<file path="config.mk">
export PLATFORM = ihp-sg13g2
export DESIGN_NAME = sk6805_stream_tx
export DESIGN_NICKNAME = d
export VERILOG_FILES = /design/src/rtl/sk6805_pkg.sv /design/src/rtl/sk6805_pix_fifo.sv /design/src/rtl/sk6805_stream_tx.sv
export SDC_FILE = /design/constraint.sdc
export NUM_CORES = 1
export LEC_CHECK = 0
export ABC_AREA = 1
export BUFFER_PORTS_ARGS = -buffer_cell sg13g2_buf_2
export CORE_MARGIN = 25
export CORE_UTILIZATION = 55
export DETAILED_ROUTE_END_ITERATION = 10
export PLACE_DENSITY = 0.79
export SYNTH_ARGS = -nofsm -noshare
export SYNTH_HDL_FRONTEND = slang
export SYNTH_SLANG_ARGS = --single-unit
</file>
<file path="constraint.sdc">
create_clock -name clk_10MHz -period 1.4 [get_ports clk_10MHz]
set_clock_uncertainty 0.15 [all_clocks]
set_input_delay 0.21 -clock clk_10MHz [delete_from_list [all_inputs] [get_ports clk_10MHz]]
set_output_delay 0.21 -clock clk_10MHz [all_outputs]
set_load 0.1 [all_outputs]
</file>
<file path="src/rtl/sk6805_pkg.sv">
// Shared types, FSM state encodings and default 10 MHz timing for the SK6805 stream transmitter.
package sk6805_pkg;

  localparam int unsigned DefT0h      = 3;
  localparam int unsigned DefT1h      = 6;
  localparam int unsigned DefTBit     = 12;
  localparam int unsigned DefResetCyc = 800;

  typedef logic [2:0] sk_state_t;

  localparam sk_state_t StIdle  = 3'd0;
  localparam sk_state_t StLoad  = 3'd1;
  localparam sk_state_t StHigh  = 3'd2;
  localparam sk_state_t StLow   = 3'd3;
  localparam sk_state_t StLatch = 3'd4;

  // FIFO entry: frame-last flag followed by the colour in wire order.
  typedef struct packed {
    logic       last;
    logic [7:0] g;
    logic [7:0] r;
    logic [7:0] b;
  } sk_pix_t;

  // (c * (bright + 1)) >> 8: bright = 255 is identity, bright = 0 is black.
  function automatic logic [7:0] scale_chan(input logic [7:0] c, input logic [7:0] bright);
    logic [15:0] prod;
    prod = {8'h00, c} * ({8'h00, bright} + 16'd1);
    return 8'(prod >> 8);
  endfunction

endpackage

</file>
<file path="src/rtl/sk6805_pix_fifo.sv">
// Small synchronous pixel FIFO; push is refused when full, pop is ignored when empty.
module sk6805_pix_fifo
  import sk6805_pkg::*;
#(
  parameter int unsigned Depth = 4
) (
  input  logic    clk_i,
  input  logic    rst_ni,
  input  logic    push_i,
  input  logic    pop_i,
  input  sk_pix_t data_i,
  output sk_pix_t data_o,
  output logic    full_o,
  output logic    empty_o
);

  localparam int unsigned Aw = (Depth > 1) ? $clog2(Depth) : 1;
  localparam logic [Aw:0] DepthC = Depth[Aw:0];

  sk_pix_t       mem_q [Depth];
  logic [Aw-1:0] wr_q, wr_d, rd_q, rd_d;
  logic [Aw:0]   cnt_q, cnt_d;
  logic          do_push, do_pop;

  assign full_o  = (cnt_q == DepthC);
  assign empty_o = (cnt_q == '0);
  assign do_push = push_i & ~full_o;
  assign do_pop  = pop_i & ~empty_o;
  assign data_o  = mem_q[rd_q];

  always_comb begin
    wr_d = do_push ? wr_q + 1'b1 : wr_q;
    rd_d = do_pop ? rd_q + 1'b1 : rd_q;
    unique case ({do_push, do_pop})
      2'b10:   cnt_d = cnt_q + 1'b1;
      2'b01:   cnt_d = cnt_q - 1'b1;
      default: cnt_d = cnt_q;
    endcase
  end

  always_ff @(posedge clk_i or negedge rst_ni) begin
    if (!rst_ni) begin
      wr_q  <= '0;
      rd_q  <= '0;
      cnt_q <= '0;
    end else begin
      wr_q  <= wr_d;
      rd_q  <= rd_d;
      cnt_q <= cnt_d;
    end
  end

  always_ff @(posedge clk_i) begin
    if (do_push) mem_q[wr_q] <= data_i;
  end

endmodule

</file>
<file path="src/rtl/sk6805_stream_tx.sv">
// SK6805 streaming transmitter: FIFO-buffered RGB pixels sent as GRB pulse-width words.
// Define SK6805_BRIGHT_EN to scale every channel by Bright at LOAD.
module sk6805_stream_tx
  import sk6805_pkg::*;
#(
  parameter int unsigned T0H        = DefT0h,
  parameter int unsigned T1H        = DefT1h,
  parameter int unsigned T_BIT      = DefTBit,
  parameter int unsigned RESET_CYC  = DefResetCyc,
  parameter int unsigned FIFO_DEPTH = 4
) (
  input  logic       clk_10MHz,
  input  logic       Rst_n,
  input  logic       Pix_Valid,
  output logic       Pix_Ready,
  input  logic [7:0] R_In,
  input  logic [7:0] G_In,
  input  logic [7:0] B_In,
  input  logic       Frame_Last,
  input  logic [7:0] Bright,
  output logic       LED_IO,
  output logic       Busy,
  output logic       Frame_Done,
  output logic       Underrun
);

  localparam int unsigned CntW = 16;
  localparam logic [CntW-1:0] HiZero   = CntW'(T0H - 1);
  localparam logic [CntW-1:0] HiOne    = CntW'(T1H - 1);
  localparam logic [CntW-1:0] LoZero   = CntW'(T_BIT - T0H - 1);
  localparam logic [CntW-1:0] LoOne    = CntW'(T_BIT - T1H - 1);
  localparam logic [CntW-1:0] LatchCnt = CntW'(RESET_CYC - 1);

  sk_state_t       state_q, state_d;
  logic [CntW-1:0] cnt_q, cnt_d;
  logic [4:0]      bit_q, bit_d;
  logic [23:0]     shift_q, shift_d;
  logic            last_q, last_d;
  logic            led_q, led_d, done_q, done_d, under_q, under_d;
  logic            push, pop, full, empty;
  sk_pix_t         fifo_in, head;
  logic [7:0]      g_s, r_s, b_s;

  assign Pix_Ready  = Rst_n & ~full;
  assign push       = Pix_Valid & Pix_Ready;
  assign fifo_in    = {Frame_Last, G_In, R_In, B_In};
  assign Busy       = (state_q != StIdle) | ~empty;
  assign LED_IO     = led_q;
  assign Frame_Done = done_q;
  assign Underrun   = under_q;

  sk6805_pix_fifo #(
    .Depth(FIFO_DEPTH)
  ) u_fifo (
    .clk_i  (clk_10MHz),
    .rst_ni (Rst_n),
    .push_i (push),
    .pop_i  (pop),
    .data_i (fifo_in),
    .data_o (head),
    .full_o (full),
    .empty_o(empty)
  );

`ifdef SK6805_BRIGHT_EN
  assign g_s = scale_chan(head.g, Bright);
  assign r_s = scale_chan(head.r, Bright);
  assign b_s = scale_chan(head.b, Bright);
`else
  logic unused_bright;
  assign unused_bright = ^Bright;
  assign g_s = head.g;
  assign r_s = head.r;
  assign b_s = head.b;
`endif

  always_comb begin
    state_d = state_q;
    cnt_d   = cnt_q;
    bit_d   = bit_q;
    shift_d = shift_q;
    last_d  = last_q;
    done_d  = 1'b0;
    under_d = 1'b0;
    pop     = 1'b0;
    unique case (state_q)
      StIdle: if (!empty || push) state_d = StLoad;
      StLoad: begin
        pop     = 1'b1;
        shift_d = {g_s, r_s, b_s};
        bit_d   = 5'd23;
        last_d  = head.last;
        cnt_d   = g_s[7] ? HiOne : HiZero;
        state_d = StHigh;
      end
      StHigh: begin
        if (cnt_q == '0) begin
          cnt_d   = shift_q[23] ? LoOne : LoZero;
          state_d = StLow;
        end else begin
          cnt_d = cnt_q - 1'b1;
        end
      end
      StLow: begin
        cnt_d = cnt_q - 1'b1;
        if (bit_q != 5'd0) begin
          if (cnt_q == '0) begin
            shift_d = shift_q << 1;
            bit_d   = bit_q - 5'd1;
            cnt_d   = shift_q[22] ? HiOne : HiZero;
            state_d = StHigh;
          end
        end else if (last_q) begin
          if (cnt_q == '0) begin
            cnt_d   = LatchCnt;
            state_d = StLatch;
          end
        end else if (!empty && cnt_q <= CntW'(1)) begin
          // LOAD stands in for the final low cycle, so the bit period stays exact.
          state_d = StLoad;
        end else if (cnt_q == '0) begin
          under_d = 1'b1;
          cnt_d   = LatchCnt;
          state_d = StLatch;
        end
      end
      StLatch: begin
        if (cnt_q == '0) begin
          done_d  = 1'b1;
          state_d = (!empty || push) ? StLoad : StIdle;
        end else begin
          cnt_d = cnt_q - 1'b1;
        end
      end
      default: state_d = StIdle;
    endcase
    led_d = (state_d == StHigh);
  end

  always_ff @(posedge clk_10MHz or negedge Rst_n) begin
    if (!Rst_n) begin
      state_q <= StIdle;
      cnt_q   <= '0;
      bit_q   <= '0;
      shift_q <= '0;
      last_q  <= 1'b0;
      led_q   <= 1'b0;
      done_q  <= 1'b0;
      under_q <= 1'b0;
    end else begin
      state_q <= state_d;
      cnt_q   <= cnt_d;
      bit_q   <= bit_d;
      shift_q <= shift_d;
      last_q  <= last_d;
      led_q   <= led_d;
      done_q  <= done_d;
      under_q <= under_d;
    end
  end

endmodule

</file>
==> results.cfg, run 1 <==
[run_status]
status = finished, violations left
violations = fanout limit, setup timing

[clock_network]
cts_root_buf = buf_8
cts_tree = done
clock-sinks = 159
clkTransAtPathRegs_ns = 0.03
cts_htree_levels = 5
clock_latency_ns = 0.37
cts_buffers = 49
cts.path.max_buffers = 3

[hold_path]
hp-class = input pin to async pin

[global_routing]
grt_pass1_vias = 7009
track_usage_pct = 8.01
grt_pass1_wl_um = 42700
grt.overflow.total = 0
grt_start_max_net_pins = 17
antenna_found_initial = 0

[power_and_ir_drop]
internal_power_mw = 12.3
powerDensity_nw_per_um2 = 828
finalPower_mw = 15.5
power_frac_comb_pct = 13.5
clock_power_share_pct = 31.6
peakVddDrop_v = 0.0117
switchingPower_mw = 3.23
leakage_nw = 581
power_frac_seq_pct = 54.9
p_sw_share_pct = 20.8

[drt]
viasPerCell = 5.96
dr_total_vias = 7575
drtPass1Iterations = 5
drt-initial-drc-count = 523
wl_metal2_um = 16100
dr_wl_metal4_um = 2340
route.detailed.drc = 0
antenna_left = 0
avgRoutedWirePerCell_um = 23.4
wl_metal3_um = 11200
routed_wl_um = 29700

[logic_synthesis]
syn-cell-area_sq_um = 14200
synth_top_area_share_pct = 55.0
synth_cell_type_count = 30
seq_area_frac_synth_pct = 55.0
synth_seq_cells = 159
yosys.area.top_type = dfrbpq_1
syn_area_per_cell_sq_um = 15.0
syn_inst = 943
synth_area_leaders = dfrbpq_1, o21ai_1, nand2_1, a21oi_1, inv_1
synth_warnings = 1

[setup_path]
arrival_ns = 1.70
worstSetupEndpointType = flop
endpoint = cnt_q[5]
critPathMaxStageDelay_ns = 0.24
crit_start = bit_q[1]
cp_max_fo = 7
start_kind = flop
crit_buf_inv = 0
cpMostUsedCell = nor2_1
cpMaxStageDelayCell = nand2b_2
path_class = flop to flop
r2r_slack_ns = -0.20
r2r-end = cnt_q[5]
critPathTopFamily = simple AND/OR/NAND/NOR gates
r2r-start = bit_q[1]
r2r_cells = 8
required_ns = 1.50
cp_cell_sequence = nor3_2 -> nand3b_1 -> nor2b_1 -> nand3_1 -> nand2b_2 -> nand2_2 -> nor2_1 -> nor2_1
crit_cells = 8

[layout]
drive_gt1_share_pct = 19.0
fillers = 1020
mostFrequentLayoutCells = o21ai_1, dfrbpq_1, nand2_1
nNetsFinal = 1307
final_area_sq_um = 18700
area_delta_synth_final_pct = 32.4
antennaDiodeCount = 0
layout_commonest_cell = o21ai_1

[sta]
maxSlewHeadroom_pct = 88.6
tns_ns = -3.52
report.final.slew_viol_count = 0
rsz0062_at_grt = yes
period_share_pct = 114
tightest_slew_ns = 0.286
layout_setup_ws_ns = -0.202
max_freq_mhz = 624
hold_viol_final = 0
min_period_ns = 1.60
finalSetupViolations = 49
drv_fanout = 1

[run]
drv_cap = 0

[die]
core_area_sq_um = 25400
initial_core_util_pct = 55.8
num_rows = 42
die_w_um = 210
io_pins = 41
die_area_sq_um = 44300
chipHeight_um = 210
nWellTaps = 0

[placement]
placed_area_sq_um = 15900
place_hpwl_um = 18200
io_buffer_count = 32
place_congestion = 0.472
==> timing repair <==
item,4_1_cts,5_1_grt
setup endpoints to repair,38,72
pin swaps,7,28
endpoints found under the hold margin,102,0
resized for setup,27,88
setup buffers,10,25
hold buffers,26,0
==> logic make-up (layout without fill, tap and decap cells) <==
kind of cell	after synthesis	count (layout)	share of synthesized area [%]
buf+inv	196	425	9.23
compound gates	289	289	18.6
xor+xnor	7	7	0.718
mux	1	1	0.128
simple gates	290	290	16.2
other cells	1	100	0.0513
flops	159	159	55.0
==> power by group through the flow <==
| stage | Combinational [mW] | Sequential [mW] | Clock [mW] |
|---|---|---|---|
| floorplan | 1.51 | 8.38 | 0 |
| global placement | 1.76 | 8.49 | 0 |
| detailed placement | 1.86 | 8.54 | 0 |
| CTS | 1.95 | 8.50 | 4.92 |
| global route | 2.36 | 8.63 | 5.14 |
| finish | 2.10 | 8.51 | 4.91 |
==> synthesized netlist by cell type <==
master,n
nand2_1,150
nor2_2,4
tiehi,1
nor4_1,1
inv_2,2
nand2_2,7
and3_1,1
nor2b_2,1
nor3_2,1
buf_8,7
dfrbpq_1,159
nor2_1,65
xnor2_1,6
nor2b_1,5
buf_2,1
nand3_1,38
nand2b_1,5
xor2_1,1
a21oi_1,88
a22oi_1,7
buf_1,45
nand4_1,2
mux2_1,1
inv_4,1
inv_1,138
nand2b_2,1
o21ai_1,194
nand3b_1,2
buf_4,2
nor3_1,7
==> metal layers <==
layer | track usage, % | part of all wire (%)
Metal2 | 21.0 | 54
Metal5 | 0 | 0.0034
Metal3 | 11.6 | 38
Metal4 | 0.432 | 7.9
==> worst reg2reg max path, delay by kind of cell (launching register included) <==
| kind | cells | stage delay (ns) |
|---|---|---|
| flip-flops | 1 | 0.22 |
| AND/OR/NAND/NOR | 8 | 1.12 |
==> metrics by stage <==
stage                     utilization, %  worst slack [ns]  instances  hold WS [ns]
final                               73.8            -0.202       1271        0.0517
after CTS                           71.3           -0.0209       1247        0.0147
after global placement              62.8          -0.00680       1160         0.121
after detailed placement            62.8           -0.0785       1160         0.122
after floorplan                        -           -0.0893       1042         0.102
after global routing                73.8            -0.332       1271        0.0312
==> registers in the layout, indices dropped and copies added (netlist names), 2 cells and up <==
| register | flops |
|---|---|
| u_fifo.rd_q | 2 |
| state_q | 3 |
| u_fifo.cnt_q | 3 |
| shift_q | 24 |
| u_fifo.mem_q | 100 |
| u_fifo.wr_q | 2 |
| cnt_q | 16 |
| bit_q | 5 |
==> worst min path at each step <==
stage	startpoint	endpoint	slack, ns
6_report	Rst_n	bit_q[2]	0.05
4_1_cts	Rst_n	u_fifo.wr_q[0]	0.01
2_1_floorplan	last_q	Underrun	0.10
3_3_place_gp	u_fifo.wr_q[0]	u_fifo.wr_q[0]	0.12
3_5_place_dp	last_q	Underrun	0.12
5_1_grt	Rst_n	bit_q[2]	0.03
==> cell type report <==
cell class | instances | area, sq um | area share, %
tie cells | 100 | 726 | 3.87
inverters | 141 | 795 | 4.24
flip-flops and latches | 159 | 7810 | 41.7
clock buffers | 50 | 1510 | 8.07
multi-input cells | 587 | 5330 | 28.4
clock inverters | 1 | 5.44 | 0.0291
repair buffers | 233 | 2570 | 13.7
Power figures use the tool's default switching activity.
==> inputs of run 2 (changes only) <==
CORE_UTILIZATION = 60   (was 55)
PLACE_DENSITY = 0.82   (was 0.79)
clock period = 1.9 ns   (was 1.4 ns; I/O delays follow)
==> run 2 against run 1 <==
Compared with the run above: the run ends with fanout limit unresolved; critical endpoint is now cnt_q[10]; register-to-register slack better by 0.32 ns; routed wire length is 17% lower; critical path type unchanged; cell area is 8.2% lower; die area is 6.4% lower; hold slack worse by 0.033 ns; combinational power is 36% lower; highest routed layer is now Metal4; clock power is 27% lower; via count is 11% lower; worst setup slack better by 0.32 ns.
==> results.cfg, run 2 (synthesis gave the netlist of run 1 again) <==
[layout]
regMostFlops = u_fifo.mem_q
nNetsFinal = 1222
fillers = 994
area_delta_synth_final_pct = 21.5
mostFrequentLayoutCells = o21ai_1, dfrbpq_1, nand2_1
antennaDiodeCount = 0
drive_gt1_share_pct = 9.20
regArea_sq_um = 7790
final_area_sq_um = 17200
largest_reg_flops = 100
multi_input_area_sq_um = 5050
final_cell_count_no_fill = 1185
largest_registers = u_fifo.mem_q x100, shift_q x24, cnt_q x16
layout_commonest_cell = o21ai_1

[clock_network]
clkTransAtPathRegs_ns = 0.02
clock-sinks = 159
cts_root_buf = buf_8
cts_htree_levels = 5
cts_buffers = 49
cts_tree = done
cts.path.max_buffers = 3
clock_latency_ns = 0.37

[drt]
avgRoutedWirePerCell_um = 20.8
dr_wl_metal4_um = 935
drt-initial-drc-count = 338
wl_metal2_um = 13900
wl_metal3_um = 9730
antenna_left = 0
route.detailed.drc = 0
viasPerCell = 5.70
drtPass1Iterations = 5
dr_total_vias = 6751
routed_wl_um = 24600

[power_and_ir_drop]
power_frac_seq_pct = 55.7
powerDensity_nw_per_um2 = 652
leakage_nw = 498
clock_power_share_pct = 32.2
internal_power_mw = 8.95
power_frac_comb_pct = 12.1
peakVddDrop_v = 0.0139
finalPower_mw = 11.2
p_sw_share_pct = 20.1
switchingPower_mw = 2.26

[global_routing]
antenna_found_initial = 0
grt_pass1_wl_um = 40300
grt.overflow.total = 0
grt_pass1_vias = 6712
grt_start_max_net_pins = 17
track_usage_pct = 8.06

[die]
nWellTaps = 0
initial_core_util_pct = 61.1
core_area_sq_um = 23200
die_w_um = 204
chipHeight_um = 204
num_rows = 40
die_area_sq_um = 41400
io_pins = 41

[setup_path]
required_ns = 1.98
worstSetupEndpointType = flop
r2r_slack_ns = 0.12
cp_max_fo = 8
start_kind = flop
r2r_cells = 11
path_class = flop to flop
arrival_ns = 1.86

[run]
drv_cap = 0

[sta]
hold_viol_final = 0
period_share_pct = 93.6
maxSlewHeadroom_pct = 88.2
drv_fanout = 1
finalHoldWorstSlack_ns = 0.0184
tightest_slew_ns = 0.295
layout_setup_ws_ns = 0.122
max_freq_mhz = 562
finalSetupViolations = 0
report.final.slew_viol_count = 0
min_period_ns = 1.78

[hold_path]
whs_path_depth = 3
hp-class = input pin to flop

[run_status]
violations = fanout limit
status = finished, violations left

[placement]
io_buffer_count = 32
place_congestion = 0.461
place_hpwl_um = 17100
dp_cells = 1112
placed_area_sq_um = 15300
place_ws_ns = 0.168
[run 2: final timing paths]
check / end / start
worst max-delay path: cnt_q[10] / state_q[0]
worst min-delay path: u_fifo.mem_q[0][11] / R_In[3]
worst max register to register: cnt_q[10] / state_q[0]
worst min register to register: u_fifo.wr_q[0] / u_fifo.wr_q[0]
max in group asynchronous: shift_q[13] / Rst_n
min in group asynchronous: cnt_q[14] / Rst_n
[run 2: per-stage QoR]
| step | util, % | setup TNS, ns |
|---|---|---|
| floorplan | - | 0 |
| global placement | 66.3 | 0 |
| detailed placement | 66.3 | 0 |
| CTS | 74.1 | 0 |
| global route | 74.3 | -0.00907 |
| finish | 74.3 | 0 |
[run 2: repair_timing]
action                                  in CTS  in global routing
endpoints found under the setup margin       0                  4
resized for setup                            0                  0
setup buffers                                0                  4
hold buffers                                19                  0
hold endpoints to repair                    57                  0
[run 2: critical path: stages, from the launching register on]
cell      delay [ns]
dfrbpq_1        0.22
inv_1           0.07
nor2_2          0.10
nand2_2         0.14
inv_2           0.10
nor2_1          0.08
nand2_1         0.06
nor2b_1         0.27
inv_4           0.10
buf_1           0.17
nor2_1          0.11
a22oi_1         0.09
[run 2: layer usage]
layer | up-vias | part of all wire (%) | GRT usage [%]
Metal5 | - | 0 | 0
Metal4 | 0 | 3.8 | 0.0846
Metal3 | 176 | 40 | 11.6
Metal2 | 3019 | 57 | 21.7
Metal1 | 3556 | - | -
[run 2: layout make-up]
class,count,share of cell area [%]
clock inverter,1,0.0317
tie,100,4.22
inverter,141,4.52
multi-input combinational,587,29.4
clock buffer,49,8.75
sequential,159,45.3
timing repair buffer,148,7.78
[run 2: power by group through the flow]
stage | Clock [mW] | Sequential, mW | Combinational, mW
floorplan | 0 | 6.17 | 0.996
global placement | 0 | 6.26 | 1.23
detailed placement | 0 | 6.28 | 1.29
CTS | 3.63 | 6.25 | 1.34
global route | 3.78 | 6.32 | 1.56
finish | 3.60 | 6.24 | 1.35
==> inputs of run 3 (changes only) <==
clock period = 2.23 ns   (was 1.9 ns; I/O delays follow)
==> run 3 against run 2 <==
Compared with the run above: the flow still finishes with violations (fanout limit); power fell by 15%; fmax is 4.9% lower; global-route usage decreased by 0.13 points; cell count decreased by 2.3%; worst setup slack improved by 0.24 ns; sequential share of layout area grew 0.97 points; via count down 3.0%; count of clock-buffer cells in the layout is the same; combinational power down 16%; die area did not move; critical path type unchanged.
==> results.cfg, run 3 (synthesis gave the netlist of run 1 again) <==
[global_routing]
track_usage_pct = 7.93
grt_pass1_wl_um = 39300
antenna_found_initial = 0
grt.overflow.total = 0
grt_start_max_net_pins = 17
grt_pass1_vias = 6409

[placement]
place_congestion = 0.458
io_buffer_count = 32
place_hpwl_um = 17300
placed_area_sq_um = 15300

[sta]
max_freq_mhz = 535
rsz0062_at_grt = no
tns_ns = 0
period_share_pct = 83.8
min_period_ns = 1.87
maxSlewHeadroom_pct = 87.9
report.final.slew_viol_count = 0
tightest_slew_ns = 0.302
hold_viol_final = 0
finalSetupViolations = 0
drv_fanout = 1

[die]
io_pins = 41
die_w_um = 204
initial_core_util_pct = 61.1
core_area_sq_um = 23200
num_rows = 40
die_area_sq_um = 41400
nWellTaps = 0
chipHeight_um = 204

[clock_network]
cts_root_buf = buf_8
cts_tree = done
clock_latency_ns = 0.37
cts_buffers = 49
ctsHoldBuffers = 0
cts_setup_buffers = 0
clock-sinks = 159
cts_htree_levels = 5
cts_resized = 0
cts.path.max_buffers = 3
clkTransAtPathRegs_ns = 0.03

[layout]
antennaDiodeCount = 0
final_area_sq_um = 16800
regMostFlops = u_fifo.mem_q
layout_commonest_cell = o21ai_1
area_delta_synth_final_pct = 19.0
largest_reg_flops = 100
drive_gt1_share_pct = 9.41
mostFrequentLayoutCells = o21ai_1, dfrbpq_1, nand2_1
largest_registers = u_fifo.mem_q x100, shift_q x24, cnt_q x16
nNetsFinal = 1195

[drt]
route.detailed.drc = 0
avgRoutedWirePerCell_um = 20.9
antenna_left = 0
drtPass1Iterations = 5
viasPerCell = 5.65
dr_total_vias = 6547
routed_wl_um = 24300
drt-initial-drc-count = 372

[power_and_ir_drop]
finalPower_mw = 9.55
peakVddDrop_v = 0.0123
powerDensity_nw_per_um2 = 567
leakage_nw = 503

[setup_path]
path_class = flop to flop
worstSetupEndpointType = flop
cp_max_fo = 8
start_kind = flop
arrival_ns = 1.96
required_ns = 2.32

[run_status]
status = finished, violations left
violations = fanout limit

[hold_path]
hp-class = input pin to flop

[run]
drv_cap = 0
run 3: cell count changes in the layout (fill, tap and decap cells not counted), sizes merged:
cell,delta
buf,-8
dlygate4sd3,-19
run 3: worst max-delay path, cell delays in order, from the launching register on:
cell and delay, ns:
dfrbpq_1 0.21, inv_1 0.06, nor2_2 0.09, nand2_2 0.14
inv_2 0.10, nor2_1 0.08, nand2_1 0.06, nor2b_1 0.28
buf_1 0.22, buf_1 0.18, nand3_1 0.12, o21ai_1 0.06
run 3: final timing paths:
path	startpoint	to	slack, ns	depth (start not counted)
worst min-delay path	G_In[3]	u_fifo.mem_q[1][19]	0.04	3
min in group asynchronous	Rst_n	cnt_q[4]	0.24	2
worst min register to register	u_fifo.wr_q[0]	u_fifo.wr_q[0]	0.13	1
worst max-delay path	state_q[0]	cnt_q[4]	0.36	11
worst max register to register	state_q[0]	cnt_q[4]	0.36	11
max in group asynchronous	Rst_n	cnt_q[0]	0.93	5
run 3: cell type report:
cell class	count	area, sq um
tie	100	726
timing repair buffer	121	983
inverter	141	777
clock inverter	1	5.44
sequential	159	7790
clock buffer	49	1500
multi-input combinational	587	5050
fill	1050	6320
run 3: metal layers:
| layer | routed length [um] | vias to the layer above | global-route usage, % |
|---|---|---|---|
| Metal1 | - | 3512 | - |
| Metal2 | 13800 | 2870 | 21.8 |
| Metal3 | 9510 | 163 | 11.0 |
| Metal4 | 904 | 2 | 0.0846 |
| Metal5 | 2 | - | 0 |
run 3: where the power goes:
part | total [mW] | internal [mW] | switching (mW)
logic | 1.14 | 0.454 | 0.691
clock network | 3.07 | 2.13 | 0.945
registers | 5.33 | 5.03 | 0.299
run 3: stage by stage:
step / hold WS [ns] / setup slack (ns) / util, % / cells
after floorplan: 0.102 / 0.113 / - / 1042
after global placement: 0.121 / 0.424 / 66.2 / 1108
after detailed placement: 0.123 / 0.337 / 66.2 / 1108
after CTS: 0.0220 / 0.353 / 72.7 / 1158
after global routing: 0.0267 / 0.187 / 72.7 / 1158
final: 0.0412 / 0.361 / 72.7 / 1158
